--- src/rtl/seg7_pkg.sv ---
// Shared constants for the 7-segment driver: hex glyph table and the dark pattern.
package seg7_pkg;

  localparam logic [6:0] SEG_OFF = 7'h7F;

  // Active-low segments g..a for a common-anode digit.
  function automatic logic [6:0] hex_to_seg(input logic [3:0] h);
    logic [6:0] s;
    case (h)
      4'h0: s = 7'h40;
      4'h1: s = 7'h79;
      4'h2: s = 7'h24;
      4'h3: s = 7'h30;
      4'h4: s = 7'h19;
      4'h5: s = 7'h12;
      4'h6: s = 7'h02;
      4'h7: s = 7'h78;
      4'h8: s = 7'h00;
      4'h9: s = 7'h10;
      4'hA: s = 7'h08;
      4'hB: s = 7'h03;
      4'hC: s = 7'h46;
      4'hD: s = 7'h21;
      4'hE: s = 7'h06;
      default: s = 7'h0E;
    endcase
    return s;
  endfunction

endpackage

--- src/rtl/seg7_scan_timer.sv ---
// Scan timebase: 16 PWM sub-slots per digit slot, digit index, frame boundary and blink phase.
module seg7_scan_timer #(
  parameter int unsigned NUM_DIGITS   = 4,
  parameter int unsigned SCAN_DIV     = 262144,
  parameter int unsigned BLINK_FRAMES = 24,
  localparam int unsigned DIG_W = (NUM_DIGITS > 1) ? $clog2(NUM_DIGITS) : 1
) (
  input  logic             i_clk,
  input  logic             i_rst,
  output logic [3:0]       o_sub_idx,
  output logic [DIG_W-1:0] o_dig,
  output logic             o_fb,
  output logic             o_blink_phase
);

  localparam int unsigned SUB_DIV = SCAN_DIV / 16;
  localparam int unsigned SUB_W   = (SUB_DIV > 1) ? $clog2(SUB_DIV) : 1;
  localparam int unsigned FRM_W   = (BLINK_FRAMES > 1) ? $clog2(BLINK_FRAMES) : 1;

  logic [SUB_W-1:0] r_sub_cnt;
  logic [3:0]       r_sub_idx;
  logic [DIG_W-1:0] r_dig;
  logic [FRM_W-1:0] r_frame;
  logic             r_blink_phase;

  logic w_sub_tick;
  logic w_slot_tick;
  logic w_dig_last;
  logic w_fb;
  logic w_frm_last;

  assign w_sub_tick  = (r_sub_cnt == SUB_W'(SUB_DIV - 1));
  assign w_slot_tick = w_sub_tick && (r_sub_idx == 4'hF);
  assign w_dig_last  = (r_dig == DIG_W'(NUM_DIGITS - 1));
  assign w_fb        = w_slot_tick && w_dig_last;
  assign w_frm_last  = (r_frame == FRM_W'(BLINK_FRAMES - 1));

  always_ff @(posedge i_clk or posedge i_rst) begin
    if (i_rst) begin
      r_sub_cnt     <= '0;
      r_sub_idx     <= '0;
      r_dig         <= '0;
      r_frame       <= '0;
      r_blink_phase <= 1'b0;
    end else begin
      r_sub_cnt <= w_sub_tick ? '0 : r_sub_cnt + 1'b1;
      if (w_sub_tick)
        r_sub_idx <= r_sub_idx + 1'b1;
      if (w_slot_tick)
        r_dig <= w_dig_last ? '0 : r_dig + 1'b1;
      if (w_fb) begin
        if (w_frm_last) begin
          r_frame       <= '0;
          r_blink_phase <= ~r_blink_phase;
        end else begin
          r_frame <= r_frame + 1'b1;
        end
      end
    end
  end

  assign o_sub_idx     = r_sub_idx;
  assign o_dig         = r_dig;
  assign o_fb          = w_fb;
  assign o_blink_phase = r_blink_phase;

endmodule

--- src/rtl/seg7_mux_driver.sv ---
// Time-multiplexed common-anode 7-segment driver with PWM brightness, blink/blank
// and double-buffered display data swapped only at the frame boundary.
module seg7_mux_driver
  import seg7_pkg::*;
#(
  parameter int unsigned NUM_DIGITS   = 4,
  parameter int unsigned SCAN_DIV     = 262144,
  parameter int unsigned BLINK_FRAMES = 24
) (
  input  logic                    clk,
  input  logic                    rst,
  input  logic [4*NUM_DIGITS-1:0] value,
  input  logic [NUM_DIGITS-1:0]   dp_en,
  input  logic [NUM_DIGITS-1:0]   blank,
  input  logic [NUM_DIGITS-1:0]   blink_en,
  input  logic [3:0]              bright,
  input  logic                    load,
  output logic                    busy,
  output logic                    frame_start,
  output logic [6:0]              seg_L,
  output logic                    dp_L,
  output logic [NUM_DIGITS-1:0]   anode_L
);

  localparam int unsigned DIG_W = (NUM_DIGITS > 1) ? $clog2(NUM_DIGITS) : 1;

  logic [3:0]       w_sub_idx;
  logic [DIG_W-1:0] w_dig;
  logic             w_fb;
  logic             w_blink_phase;

  seg7_scan_timer #(
    .NUM_DIGITS  (NUM_DIGITS),
    .SCAN_DIV    (SCAN_DIV),
    .BLINK_FRAMES(BLINK_FRAMES)
  ) u_timer (
    .i_clk        (clk),
    .i_rst        (rst),
    .o_sub_idx    (w_sub_idx),
    .o_dig        (w_dig),
    .o_fb         (w_fb),
    .o_blink_phase(w_blink_phase)
  );

  logic [4*NUM_DIGITS-1:0] r_act_value, r_pend_value;
  logic [NUM_DIGITS-1:0]   r_act_dp, r_pend_dp;
  logic [NUM_DIGITS-1:0]   r_act_blank, r_pend_blank;
  logic [NUM_DIGITS-1:0]   r_act_blink, r_pend_blink;
  logic                    r_busy;

  // A load coinciding with the boundary bypasses pending so it is never lost or delayed a frame.
  always_ff @(posedge clk or posedge rst) begin
    if (rst) begin
      r_act_value  <= '0;
      r_act_dp     <= '0;
      r_act_blank  <= '0;
      r_act_blink  <= '0;
      r_pend_value <= '0;
      r_pend_dp    <= '0;
      r_pend_blank <= '0;
      r_pend_blink <= '0;
      r_busy       <= 1'b0;
    end else if (w_fb) begin
      r_busy <= 1'b0;
      if (load) begin
        r_act_value <= value;
        r_act_dp    <= dp_en;
        r_act_blank <= blank;
        r_act_blink <= blink_en;
      end else if (r_busy) begin
        r_act_value <= r_pend_value;
        r_act_dp    <= r_pend_dp;
        r_act_blank <= r_pend_blank;
        r_act_blink <= r_pend_blink;
      end
    end else if (load) begin
      r_pend_value <= value;
      r_pend_dp    <= dp_en;
      r_pend_blank <= blank;
      r_pend_blink <= blink_en;
      r_busy       <= 1'b1;
    end
  end

  logic [3:0]            w_nib;
  logic                  w_vis;
  logic                  w_lit;
  logic [NUM_DIGITS-1:0] w_anode;

  assign w_nib = r_act_value[4*w_dig +: 4];
  assign w_vis = ~r_act_blank[w_dig] & ~(r_act_blink[w_dig] & w_blink_phase);
  assign w_lit = w_vis && (w_sub_idx <= bright);

  always_comb begin
    w_anode = '1;
    if (w_lit)
      w_anode[w_dig] = 1'b0;
  end

  logic [6:0]            r_seg;
  logic                  r_dp;
  logic [NUM_DIGITS-1:0] r_anode;
  logic                  r_frame_start;

  always_ff @(posedge clk or posedge rst) begin
    if (rst) begin
      r_seg         <= SEG_OFF;
      r_dp          <= 1'b1;
      r_anode       <= '1;
      r_frame_start <= 1'b0;
    end else begin
      r_seg         <= w_lit ? hex_to_seg(w_nib) : SEG_OFF;
      r_dp          <= w_lit ? ~r_act_dp[w_dig] : 1'b1;
      r_anode       <= w_anode;
      r_frame_start <= w_fb;
    end
  end

  assign busy        = r_busy;
  assign frame_start = r_frame_start;
  assign seg_L       = r_seg;
  assign dp_L        = r_dp;
  assign anode_L     = r_anode;

endmodule
--- config.mk ---
export PLATFORM = ihp-sg13g2
export DESIGN_NAME = seg7_mux_driver
export DESIGN_NICKNAME = d
export VERILOG_FILES = /design/src/rtl/seg7_pkg.sv /design/src/rtl/seg7_scan_timer.sv /design/src/rtl/seg7_mux_driver.sv
export SDC_FILE = /design/constraint.sdc
export NUM_CORES = 1
export LEC_CHECK = 0
export ABC_AREA = 1
export BUFFER_PORTS_ARGS = -buffer_cell sg13g2_buf_4
export CAP_MARGIN = 20
export CORE_ASPECT_RATIO = 1.1
export CORE_MARGIN = 18
export CORE_UTILIZATION = 55
export CTS_CLUSTER_SIZE = 6
export DETAILED_ROUTE_END_ITERATION = 16
export GPL_TIMING_DRIVEN = 1
export PLACE_DENSITY = 0.77
export SKIP_CTS_REPAIR_TIMING = 1
export SLEW_MARGIN = 20
export SYNTH_ARGS = -nofsm -noshare
export SYNTH_HDL_FRONTEND = slang
export SYNTH_SLANG_ARGS = --single-unit
--- constraint.sdc ---
create_clock -name clk -period 3.1 [get_ports clk]
set_clock_uncertainty 0.05 [all_clocks]
set_input_delay 0 -clock clk [delete_from_list [all_inputs] [get_ports clk]]
set_output_delay 0 -clock clk [all_outputs]
set_load 0.005 [all_outputs]
==> impl_metrics.csv, run 1 <==
group,metric,value,unit
detailed_routing,post_drt_wl_per_cell,22.5,um
cts,tritoncts,"built",
power,pwr_density_cell,245,nW/um^2
cts,cts_buffer_depth,2,
power,pwr-share-comb,5.6,%
cts,cts_root_buffer,"buf_4",
floorplan,initial_core_util,56.2,%
floorplan,dieArea,25800,sq um
finish,n_antenna_cell,0,
grt,antenna_found_initial,0,
grt,grt_start_max_net_pins,17,
timing,fin_setup_tns,0,ns
setup_path,path_cells,"nand2_2 > nor3_2 > nand4_1 > nor3_2 > nand4_1 > nor3_2 > nand3_1 > buf_1 > nand3_1 > dlygate4sd3_1 > nand2_1",
power,p_switching,0.355,mW
synthesis,synth.distinct_cells,26,
grt,grt.overflow.total,0,
setup_path,cp.depth,11,
power,leakagePower,382,nW
finish,areaGrowthSynthToFinish,20.2,%
synthesis,syn_area,8530,sq um
setup_path,arrival,2.65,ns
timing,relSlewSlack,85.3,%
power,power.internal,2.15,mW
timing,fin_crit_sh,80.1,%
placement,place_area,9290,sq um
detailed_routing,vias_per_cell,6.02,
timing,drv_fanout,1,
grt,grt_pass1_vias,3821,
finish,nets,660,
detailed_routing,routed_wl,14000,um
cts,clock_latency,0.34,ns
grt,grt_first_pass_wirelength,22400,um
detailed_routing,route.metal4.wl,286,um
outcome,failed_checks,"fanout limit",
timing,fmax,403,MHz
setup_path,r2r_slack,0.62,ns
floorplan,num_rows,34,
timing,final-hold-violation-count,0,
detailed_routing,metal2_length,7600,um
floorplan,die_w,155,um
cts,cts_buffers,17,
setup_path,cp_common_cell,"nor3_2",
setup_path,critPathSlowestCell,"nand3_1",
synthesis,synthCells,505,
detailed_routing,drc_errors,0,
synthesis,synth_seq_area_share,55.1,%
synthesis,mappedNetlistNets,540,
finish,regArea,4700,sq um
cts,htreeDepth,4,
setup_path,endpoint_kind,"register",
timing,setup-violations-final,0,
setup_path,r2r_cells,11,
setup_path,cp_top_family,"simple AND/OR/NAND/NOR gates",
finish,final_cell_mix,"nand2_1, dfrbpq_1, buf_4",
placement,portBuffers,48,
cts,cts_num_sinks,96,
power,power,2.51,mW
finish,final_area,10300,sq um
timing,report.final.slew_viol_count,0,
power,switching_share,14.2,%
finish,multi_input_area,3290,sq um
placement,dp_hpwl,10300,um
flow_run,maxCapViolCount,0,
outcome,status,"finished, violations left",
hold_path,hold_class,"primary input to register",
synthesis,avgSynthCellArea,16.9,sq um
synthesis,synth-seq-cells,96,
finish,utilization,67.6,%
power,seqPwrFrac,67.6,%
setup_path,worst-path-buf-inv,2,
timing,setup_slack,0.616,ns
setup_path,critPathLaunchType,"register",
setup_path,cp-endpoint,"r_pend_value[5]$_DFFE_PP0P_",
setup_path,worstPathRequired,3.27,ns
finish,instances_no_fill,623,
finish,mostFrequentLayoutCell,"nand2_1",
power,ir_drop,0.00629,V
synthesis,synth_top_cell_area_share,55.1,%
detailed_routing,metal3_length,6140,um
cts,path_clk_slew,0.03,ns
power,clkPwrFrac,26.8,%
detailed_routing,antenna_left,0,
floorplan,pin_count,49,
setup_path,r2r-end,"r_pend_value[5]$_DFFE_PP0P_",
setup_path,crit_fanout,8,
finish,fillers,704,
grt,grt.total_usage,7.39,%
detailed_routing,num_vias,3749,
setup_path,critical-path-max-stage-delay,0.39,ns
synthesis,synthTopCellsByArea,"dfrbpq_1, nand2_1, mux2_1, nand4_1, nand3_1",
setup_path,r2r-start,"u_timer.r_sub_cnt[0]$_DFF_PP0_",
floorplan,core,15200,sq um
floorplan,die_h,167,um
placement,pre_cts_slack,0.767,ns
detailed_routing,first_iter_violations,201,
timing,rsz0062_at_grt,"false",
setup_path,worstSetupStartpoint,"u_timer.r_sub_cnt[0]$_DFF_PP0_",
detailed_routing,drtPass1Iterations,4,
timing,hold_ws,0.0350,ns
finish,drive_gt1_share,14.8,%
placement,gp_congestion,0.487,
synthesis,yosys.area.top_type,"dfrbpq_1",
placement,placed_cells,571,
timing,tightest_slew,0.369,ns
timing,min_period,2.48,ns
synthesis,yosysWarnings,1,
setup_path,path_class,"register to register",
floorplan,taps,0,
[per-layer routing]
metal	track usage, %	share of wire (%)	vias up
Metal5	0	0	-
Metal4	0.175	2.0	0
Metal3	12.2	44	66
Metal2	17.8	54	1700
Metal1	-	-	1983
[power groups by stage]
stage	Sequential, mW	Clock, mW	Combinational [mW]
5_1_grt	1.70	0.729	0.152
4_1_cts	1.69	0.687	0.111
6_report	1.70	0.674	0.140
3_5_place_dp	1.71	0	0.111
3_3_place_gp	1.71	0	0.109
2_1_floorplan	1.71	0	0.0694
[cell usage after synthesis]
library cell and instances:
buf_8 3, nor2_1 24, xor2_1 3, buf_2 7
nand3_1 38, nor3_2 5, inv_1 45, a21oi_1 9
nor4_1 1, buf_1 19, dfrbpq_1 96, nand4_1 33
a221oi_1 2, mux2_1 28, o21ai_1 13, nor2b_1 9
a22oi_1 11, or2_1 1, buf_4 1, nor3_1 5
nand2b_1 1, nand2_1 114, a21o_1 2, and3_1 1
nand2_2 22, xnor2_1 12
[worst reg2reg max path, delay by kind of cell (launching register included)]
family / cells / stage delay, ns
buffers and inverters: 2 / 0.61
and+or+nand+nor: 9 / 1.49
DFF: 1 / 0.22
[flip-flops by register name (all words and copies together), names as in the netlist]
signal,count
frame_start,1
r_pend_dp,4
u_timer.o_sub_idx,4
r_act_value,16
anode_L,4
r_act_dp,4
dp_L,1
u_timer.r_frame,5
busy,1
r_act_blank,4
seg_L,7
r_pend_blank,4
r_pend_blink,4
u_timer.o_blink_phase,1
u_timer.o_dig,2
r_act_blink,4
u_timer.r_sub_cnt,14
r_pend_value,16
[kinds of logic (layout without fill, tap and decap cells)]
logic type	Yosys count	after routing	synth area share, %
XOR/XNOR	15	15	2.55
flip-flops	96	96	55.1
AO/OA/AOI/OAI	37	37	4.38
AND/OR/NAND/NOR	254	254	25.7
buffers and inverters	75	193	6.23
multiplexers	28	28	5.96
[area by class of cell]
type	instances	share of cell area, %
Sequential cell	96	45.9
Multi-Input combinational cell	334	32.1
Timing Repair Buffer	131	15.8
Clock buffer	17	3.82
Inverter	45	2.39
[worst min path at each step]
stage                   start                           to  cells after the start
global placement     value[6]  r_pend_value[6]$_DFFE_PP0P_                      3
finish              bright[3]           seg_L[6]$_DFF_PP1_                      7
floorplan            blank[0]  r_pend_blank[0]$_DFFE_PP0P_                      2
detailed placement   value[3]  r_pend_value[3]$_DFFE_PP0P_                      3
CTS                  value[3]  r_pend_value[3]$_DFFE_PP0P_                      3
global route        bright[3]           seg_L[6]$_DFF_PP1_                      7
(Power assumes the default switching activity.)
==> inputs of run 2 (changes only) <==
- clock period: 3.1 -> 2.3 ns (I/O delays scaled with it)
==> run 2 against run 1 <==
Compared with the run above: the run still ends with fanout limit unresolved; sequential power rose by 34%; non-clock buffer count rose by 3; sequential share of layout area up 0.082 points; total power grew 35%; via count is essentially flat; die area did not move; first-iteration DRC count up 9.0%; register-to-register slack worse by 0.37 ns; global-route usage rose by 0.12 points; combinational power increased by 31%; largest cell class unchanged; largest power group unchanged.
==> impl_metrics.csv, run 2 (synthesis results as in run 1) <==
group,metric,value,unit
grt,grt.overflow.total,0,
timing,fmax,486,MHz
power,power,3.38,mW
floorplan,die_w,155,um
finish,final_cell_mix,"nand2_1, dfrbpq_1, buf_1",
detailed_routing,drc_errors,0,
power,leakagePower,377,nW
finish,drive_gt1_share,15.2,%
outcome,failed_checks,"fanout limit",
timing,min_period,2.06,ns
setup_path,path_class,"register to register",
setup_path,critPathLaunchType,"register",
placement,portBuffers,48,
detailed_routing,first_iter_violations,219,
timing,report.final.slew_viol_count,0,
floorplan,core,15200,sq um
floorplan,num_rows,34,
timing,fin_crit_sh,89.5,%
placement,gp_congestion,0.488,
cts,path_clk_slew,0.04,ns
timing,drv_fanout,1,
setup_path,r2r_slack,0.24,ns
detailed_routing,post_drt_wl_per_cell,22.5,um
finish,areaGrowthSynthToFinish,20.0,%
cts,clock_latency,0.33,ns
grt,grt_first_pass_wirelength,22900,um
grt,grt_start_max_net_pins,17,
finish,n_antenna_cell,0,
timing,tightest_slew,0.357,ns
power,ir_drop,0.00620,V
timing,final-hold-violation-count,0,
detailed_routing,antenna_left,0,
placement,dp_hpwl,10500,um
floorplan,pin_count,49,
finish,reg_top3,"r_act_value: 16 flops, r_pend_value: 16 flops, u_timer.r_sub_cnt: 14 flops",
finish,mostFrequentLayoutCell,"nand2_1",
cts,tritoncts,"built",
timing,fin_setup_tns,0,ns
power,pwr_density_cell,331,nW/um^2
setup_path,worst-path-buf-inv,2,
detailed_routing,num_vias,3747,
setup_path,cp_top_family,"simple AND/OR/NAND/NOR gates",
timing,setup-violations-final,0,
timing,relSlewSlack,85.7,%
setup_path,arrival,2.23,ns
flow_run,maxCapViolCount,0,
hold_path,holdPathStages,7,
setup_path,cp.depth,12,
setup_path,critPathSlowestCell,"buf_1",
detailed_routing,routed_wl,14100,um
detailed_routing,vias_per_cell,5.99,
setup_path,endpoint_kind,"register",
detailed_routing,drtPass1Iterations,4,
cts,cts_buffer_depth,2,
setup_path,r2r_cells,12,
setup_path,worstPathRequired,2.47,ns
cts,cts_buffers,17,
setup_path,path_cells,"nand2_2 > nor3_2 > nand4_1 > nor3_2 > nand4_1 > buf_2 > nor3_2 > nand3_1 > nand2_2 > buf_1 > nand2_2 > nand2_1",
setup_path,crit_fanout,8,
floorplan,die_h,167,um
cts,cts_num_sinks,96,
grt,grt_pass1_vias,3833,
grt,antenna_found_initial,0,
cts,cts_root_buffer,"buf_4",
hold_path,hold_class,"primary input to register",
grt,grt.total_usage,7.51,%
cts,htreeDepth,4,
finish,nets,663,
outcome,status,"finished, violations left",
setup_path,critical-path-max-stage-delay,0.26,ns
floorplan,taps,0,
floorplan,dieArea,25800,sq um
floorplan,initial_core_util,56.2,%
run 2: cell count changes in the layout (fill, tap and decap cells not counted), sizes merged:
cell,delta
buf,+8
dlygate4sd3,-5
run 2: final cells by class:
| cell class | count | area, sq um |
|---|---|---|
| clock buffers | 17 | 392 |
| flip-flops and latches | 96 | 4700 |
| fillers | 726 | 4940 |
| inverters | 45 | 245 |
| multi-input cells | 334 | 3290 |
| repair buffers | 134 | 1600 |
run 2: stage by stage:
stage               util, %  hold slack [ns]  instance area, sq um  instances  setup WS [ns]
finish                 67.4           0.0435                 10200        626          0.241
global route           67.4           0.0705                 10200        626        -0.0156
CTS                    64.0           -0.227                  9720        593         0.0976
detailed placement     61.5            0.129                  9330        576          0.118
global placement       61.5            0.127                  9330        576          0.265
floorplan                 -           0.0566                  8530        505          0.387
run 2: path summary, 6_finish.rpt:
| path | start | to |
|---|---|---|
| worst max register to register | u_timer.r_sub_cnt[0]$_DFF_PP0_ | r_pend_blink[0]$_DFFE_PP0P_ |
| worst max-delay path | u_timer.r_sub_cnt[0]$_DFF_PP0_ | r_pend_blink[0]$_DFFE_PP0P_ |
| worst min register to register | u_timer.r_sub_cnt[3]$_DFF_PP0_ | u_timer.r_sub_cnt[3]$_DFF_PP0_ |
| min in group asynchronous | rst | frame_start$_DFF_PP0_ |
| max in group asynchronous | rst | r_pend_value[8]$_DFFE_PP0P_ |
| worst min-delay path | bright[3] | seg_L[6]$_DFF_PP1_ |
run 2: worst register-to-register path: cells and delay by family, from the launching register on:
family	cells	stage delay, ns
flip-flops	1	0.22
buffers and inverters	2	0.38
AND/OR/NAND/NOR	10	1.29
run 2: layer usage:
layer | routed length [um] | vias up | track usage, %
Metal4 | 267 | 0 | 0.122
Metal2 | 7810 | 1705 | 19.0
Metal5 | 0 | - | 0
Metal1 | - | 1995 | -
Metal3 | 6010 | 47 | 11.8
run 2: where the power goes:
| part | switching, mW | internal (mW) |
|---|---|---|
| combinational | 0.0772 | 0.106 |
| sequential | 0.0163 | 2.27 |
| clock | 0.390 | 0.525 |
| total | 0.484 | 2.90 |
==> inputs of run 3 (changes only) <==
- ABC_AREA: 1 -> unset
- PLACE_DENSITY: 0.77 -> 0.78
- SYNTH_HIERARCHICAL: unset -> 1
==> run 3 against run 2 <==
Compared with the run above: the run still ends with fanout limit unresolved; synthesized area is 5.9% lower; critical path type unchanged; non-clock buffer count fell by 13; utilization increased by 0.53 points; via count decreased by 15%; synthesized cell count decreased by 19%; combinational power grew 4%; sequential power barely moved; total power about the same.
==> impl_metrics.csv, run 3 <==
group,metric,value,unit
synthesis,synth-seq-cells,96,
timing,hold_ws,0.0265,ns
grt,grt.total_usage,7.02,%
cts,clock_latency,0.34,ns
placement,pre_cts_slack,0.385,ns
power,switching_share,13.9,%
grt,antenna_found_initial,0,
floorplan,num_rows,33,
finish,reg_top3,"r_act_value: 16 flops, r_pend_value: 16 flops, u_timer/r_sub_cnt: 14 flops",
setup_path,critical-path-max-stage-delay,0.36,ns
grt,grt_first_pass_wirelength,19700,um
floorplan,initial_core_util,56.1,%
synthesis,synthTopCellsByArea,"dfrbpq_1, mux2_1, a21oi_1, nor2b_1, nand2_1",
finish,mostFrequentLayoutCell,"dfrbpq_1",
setup_path,crit_fanout,8,
setup_path,critPathSlowestCell,"nor4_1",
timing,min_period,1.95,ns
timing,rsz0062_at_grt,"false",
detailed_routing,drc_errors,0,
flow_run,maxCapViolCount,0,
timing,setup-violations-final,0,
setup_path,r2r_slack,0.35,ns
detailed_routing,drtPass1Iterations,4,
grt,grt_start_max_net_pins,17,
floorplan,taps,0,
finish,drive_gt1_share,13.9,%
synthesis,synth.distinct_cells,29,
synthesis,mappedNetlistNets,445,
setup_path,worstPathRequired,2.47,ns
synthesis,yosys.area.top_type,"dfrbpq_1",
cts,cts_num_sinks,96,
floorplan,die_w,151,um
setup_path,path_cells,"nand4_1 > buf_1 > nor4_1 > and4_1 > nor2b_1 > buf_1 > mux2_1",
timing,relSlewSlack,81.6,%
placement,place_area,8830,sq um
finish,final_cell_mix,"dfrbpq_1, buf_4, nand2_1",
synthesis,synth_seq_area_share,58.6,%
power,power.internal,2.91,mW
finish,nets,563,
setup_path,r2r-end,"r_pend_value[10]$_DFFE_PP0P_",
synthesis,synthCells,410,
setup_path,r2r_cells,7,
synthesis,synth_commonest_cells,"dfrbpq_1, nand2_1, a21oi_1, nor2b_1, o21ai_1",
floorplan,pin_count,49,
timing,report.final.slew_viol_count,0,
finish,final_area,9730,sq um
finish,n_antenna_cell,0,
grt,grt.overflow.total,0,
setup_path,arrival,2.12,ns
outcome,failed_checks,"fanout limit",
timing,fin_crit_sh,84.8,%
detailed_routing,post_drt_wl_per_cell,23.5,um
synthesis,synthFlopType,"dfrbpq_1",
cts,cts_root_buffer,"buf_4",
synthesis,syn_area,8030,sq um
power,seqPwrFrac,67.6,%
setup_path,cp_top_family,"simple AND/OR/NAND/NOR gates",
timing,drv_fanout,1,
cts,cts_buffers,17,
power,pwr_density_cell,348,nW/um^2
placement,portBuffers,48,
hold_path,hold_class,"primary input to register",
synthesis,yosysWarnings,4,
power,leakagePower,363,nW
setup_path,cp-endpoint,"r_pend_value[10]$_DFFE_PP0P_",
setup_path,cp.depth,7,
detailed_routing,vias_per_cell,6.05,
timing,setup_slack,0.350,ns
detailed_routing,num_vias,3180,
power,pwr-share-comb,5.6,%
cts,cts_buffer_depth,2,
cts,htreeDepth,4,
detailed_routing,first_iter_violations,153,
setup_path,path_class,"register to register",
finish,utilization,68.0,%
finish,areaGrowthSynthToFinish,21.1,%
power,power,3.38,mW
cts,tritoncts,"built",
synthesis,avgSynthCellArea,19.6,sq um
outcome,status,"finished, violations left",
setup_path,r2r-start,"u_timer/r_sub_cnt[0]$_DFF_PP0_",
power,clkPwrFrac,26.8,%
placement,dp_hpwl,9340,um
setup_path,endpoint_kind,"register",
timing,tightest_slew,0.462,ns
setup_path,worstSetupStartpoint,"u_timer/r_sub_cnt[0]$_DFF_PP0_",
detailed_routing,routed_wl,12400,um
timing,final-hold-violation-count,0,
setup_path,worst-path-buf-inv,2,
floorplan,die_h,163,um
synthesis,synth_top_cell_area_share,58.6,%
synthesis,yosysMostFrequentCell,"dfrbpq_1",
detailed_routing,antenna_left,0,
timing,fmax,513,MHz
setup_path,cp_common_cell,"buf_1",
timing,fin_setup_tns,0,ns
floorplan,dieArea,24600,sq um
power,ir_drop,0.00517,V
grt,grt_pass1_vias,3213,
placement,placed_cells,478,
cts,path_clk_slew,0.03,ns
floorplan,core,14300,sq um
power,p_switching,0.470,mW
placement,gp_congestion,0.496,
finish,instances_no_fill,526,
setup_path,critPathLaunchType,"register",
[run 3: cell count changes after synthesis, moves of 5 or more]
| cell | before | now |
|---|---|---|
| inv_1 | 45 | 21 |
| a21oi_1 | 9 | 36 |
| and2_1 | 0 | 5 |
| o21ai_1 | 13 | 35 |
| nand4_1 | 33 | 8 |
| buf_1 | 19 | 12 |
| nand2_1 | 114 | 44 |
| mux4_1 | 0 | 5 |
| nor2b_1 | 9 | 36 |
| nand3_1 | 38 | 6 |
| a22oi_1 | 11 | 0 |
| nor2_1 | 24 | 13 |
| nand2_2 | 22 | 0 |
[run 3: cells by family after synthesis]
group	share of synthesized area, %
flip-flops	58.6
XOR/XNOR	4.16
AO/OA/AOI/OAI	9.06
buffers and inverters	4.18
multiplexers	9.15
AND/OR/NAND/NOR	14.9
[run 3: worst min-delay path by stage]
| stage | slack [ns] | to | cells after the start | from |
|---|---|---|---|---|
| final | 0.03 | anode_L[1]$_DFF_PP1_ | 5 | bright[1] |
| after CTS | -0.21 | r_pend_value[4]$_DFFE_PP0P_ | 2 | value[4] |
| after detailed placement | 0.15 | r_pend_value[7]$_DFFE_PP0P_ | 2 | value[7] |
| after global routing | 0.01 | anode_L[1]$_DFF_PP1_ | 5 | bright[1] |
| after global placement | 0.15 | r_pend_value[4]$_DFFE_PP0P_ | 2 | value[4] |
| after floorplan | 0.08 | r_pend_blank[0]$_DFFE_PP0P_ | 1 | blank[0] |
[run 3: final cells by class]
cell class	instances	area [sq um]
Fill cell	623	4580
Inverter	22	122
Timing Repair Buffer	121	1520
Clock buffer	17	392
Multi-Input combinational cell	270	2990
Sequential cell	96	4700
[run 3: worst min-delay path, stage by stage]
cell	delay, ns
buf_4	0.06
a21oi_1	0.04
a221oi_1	0.04
o21ai_1	0.19
nor2_1	0.05
[run 3: metal layers]
layer	vias up	GRT usage, %	part of all wire (%)	wire length (um)
Metal1	1716	-	-	-
Metal2	1420	19.1	57	7060
Metal3	44	10.2	41	5080
Metal4	0	0.0762	1.9	234
Metal5	-	0	0	0
[run 3: power groups by stage]
| stage | logic [mW] | registers, mW | clock network [mW] |
|---|---|---|---|
| 6_report | 0.191 | 2.29 | 0.905 |
| 5_1_grt | 0.207 | 2.29 | 0.984 |
| 4_1_cts | 0.157 | 2.29 | 0.921 |
| 3_5_place_dp | 0.157 | 2.31 | 0 |
| 3_3_place_gp | 0.153 | 2.31 | 0 |
| 2_1_floorplan | 0.0961 | 2.30 | 0 |
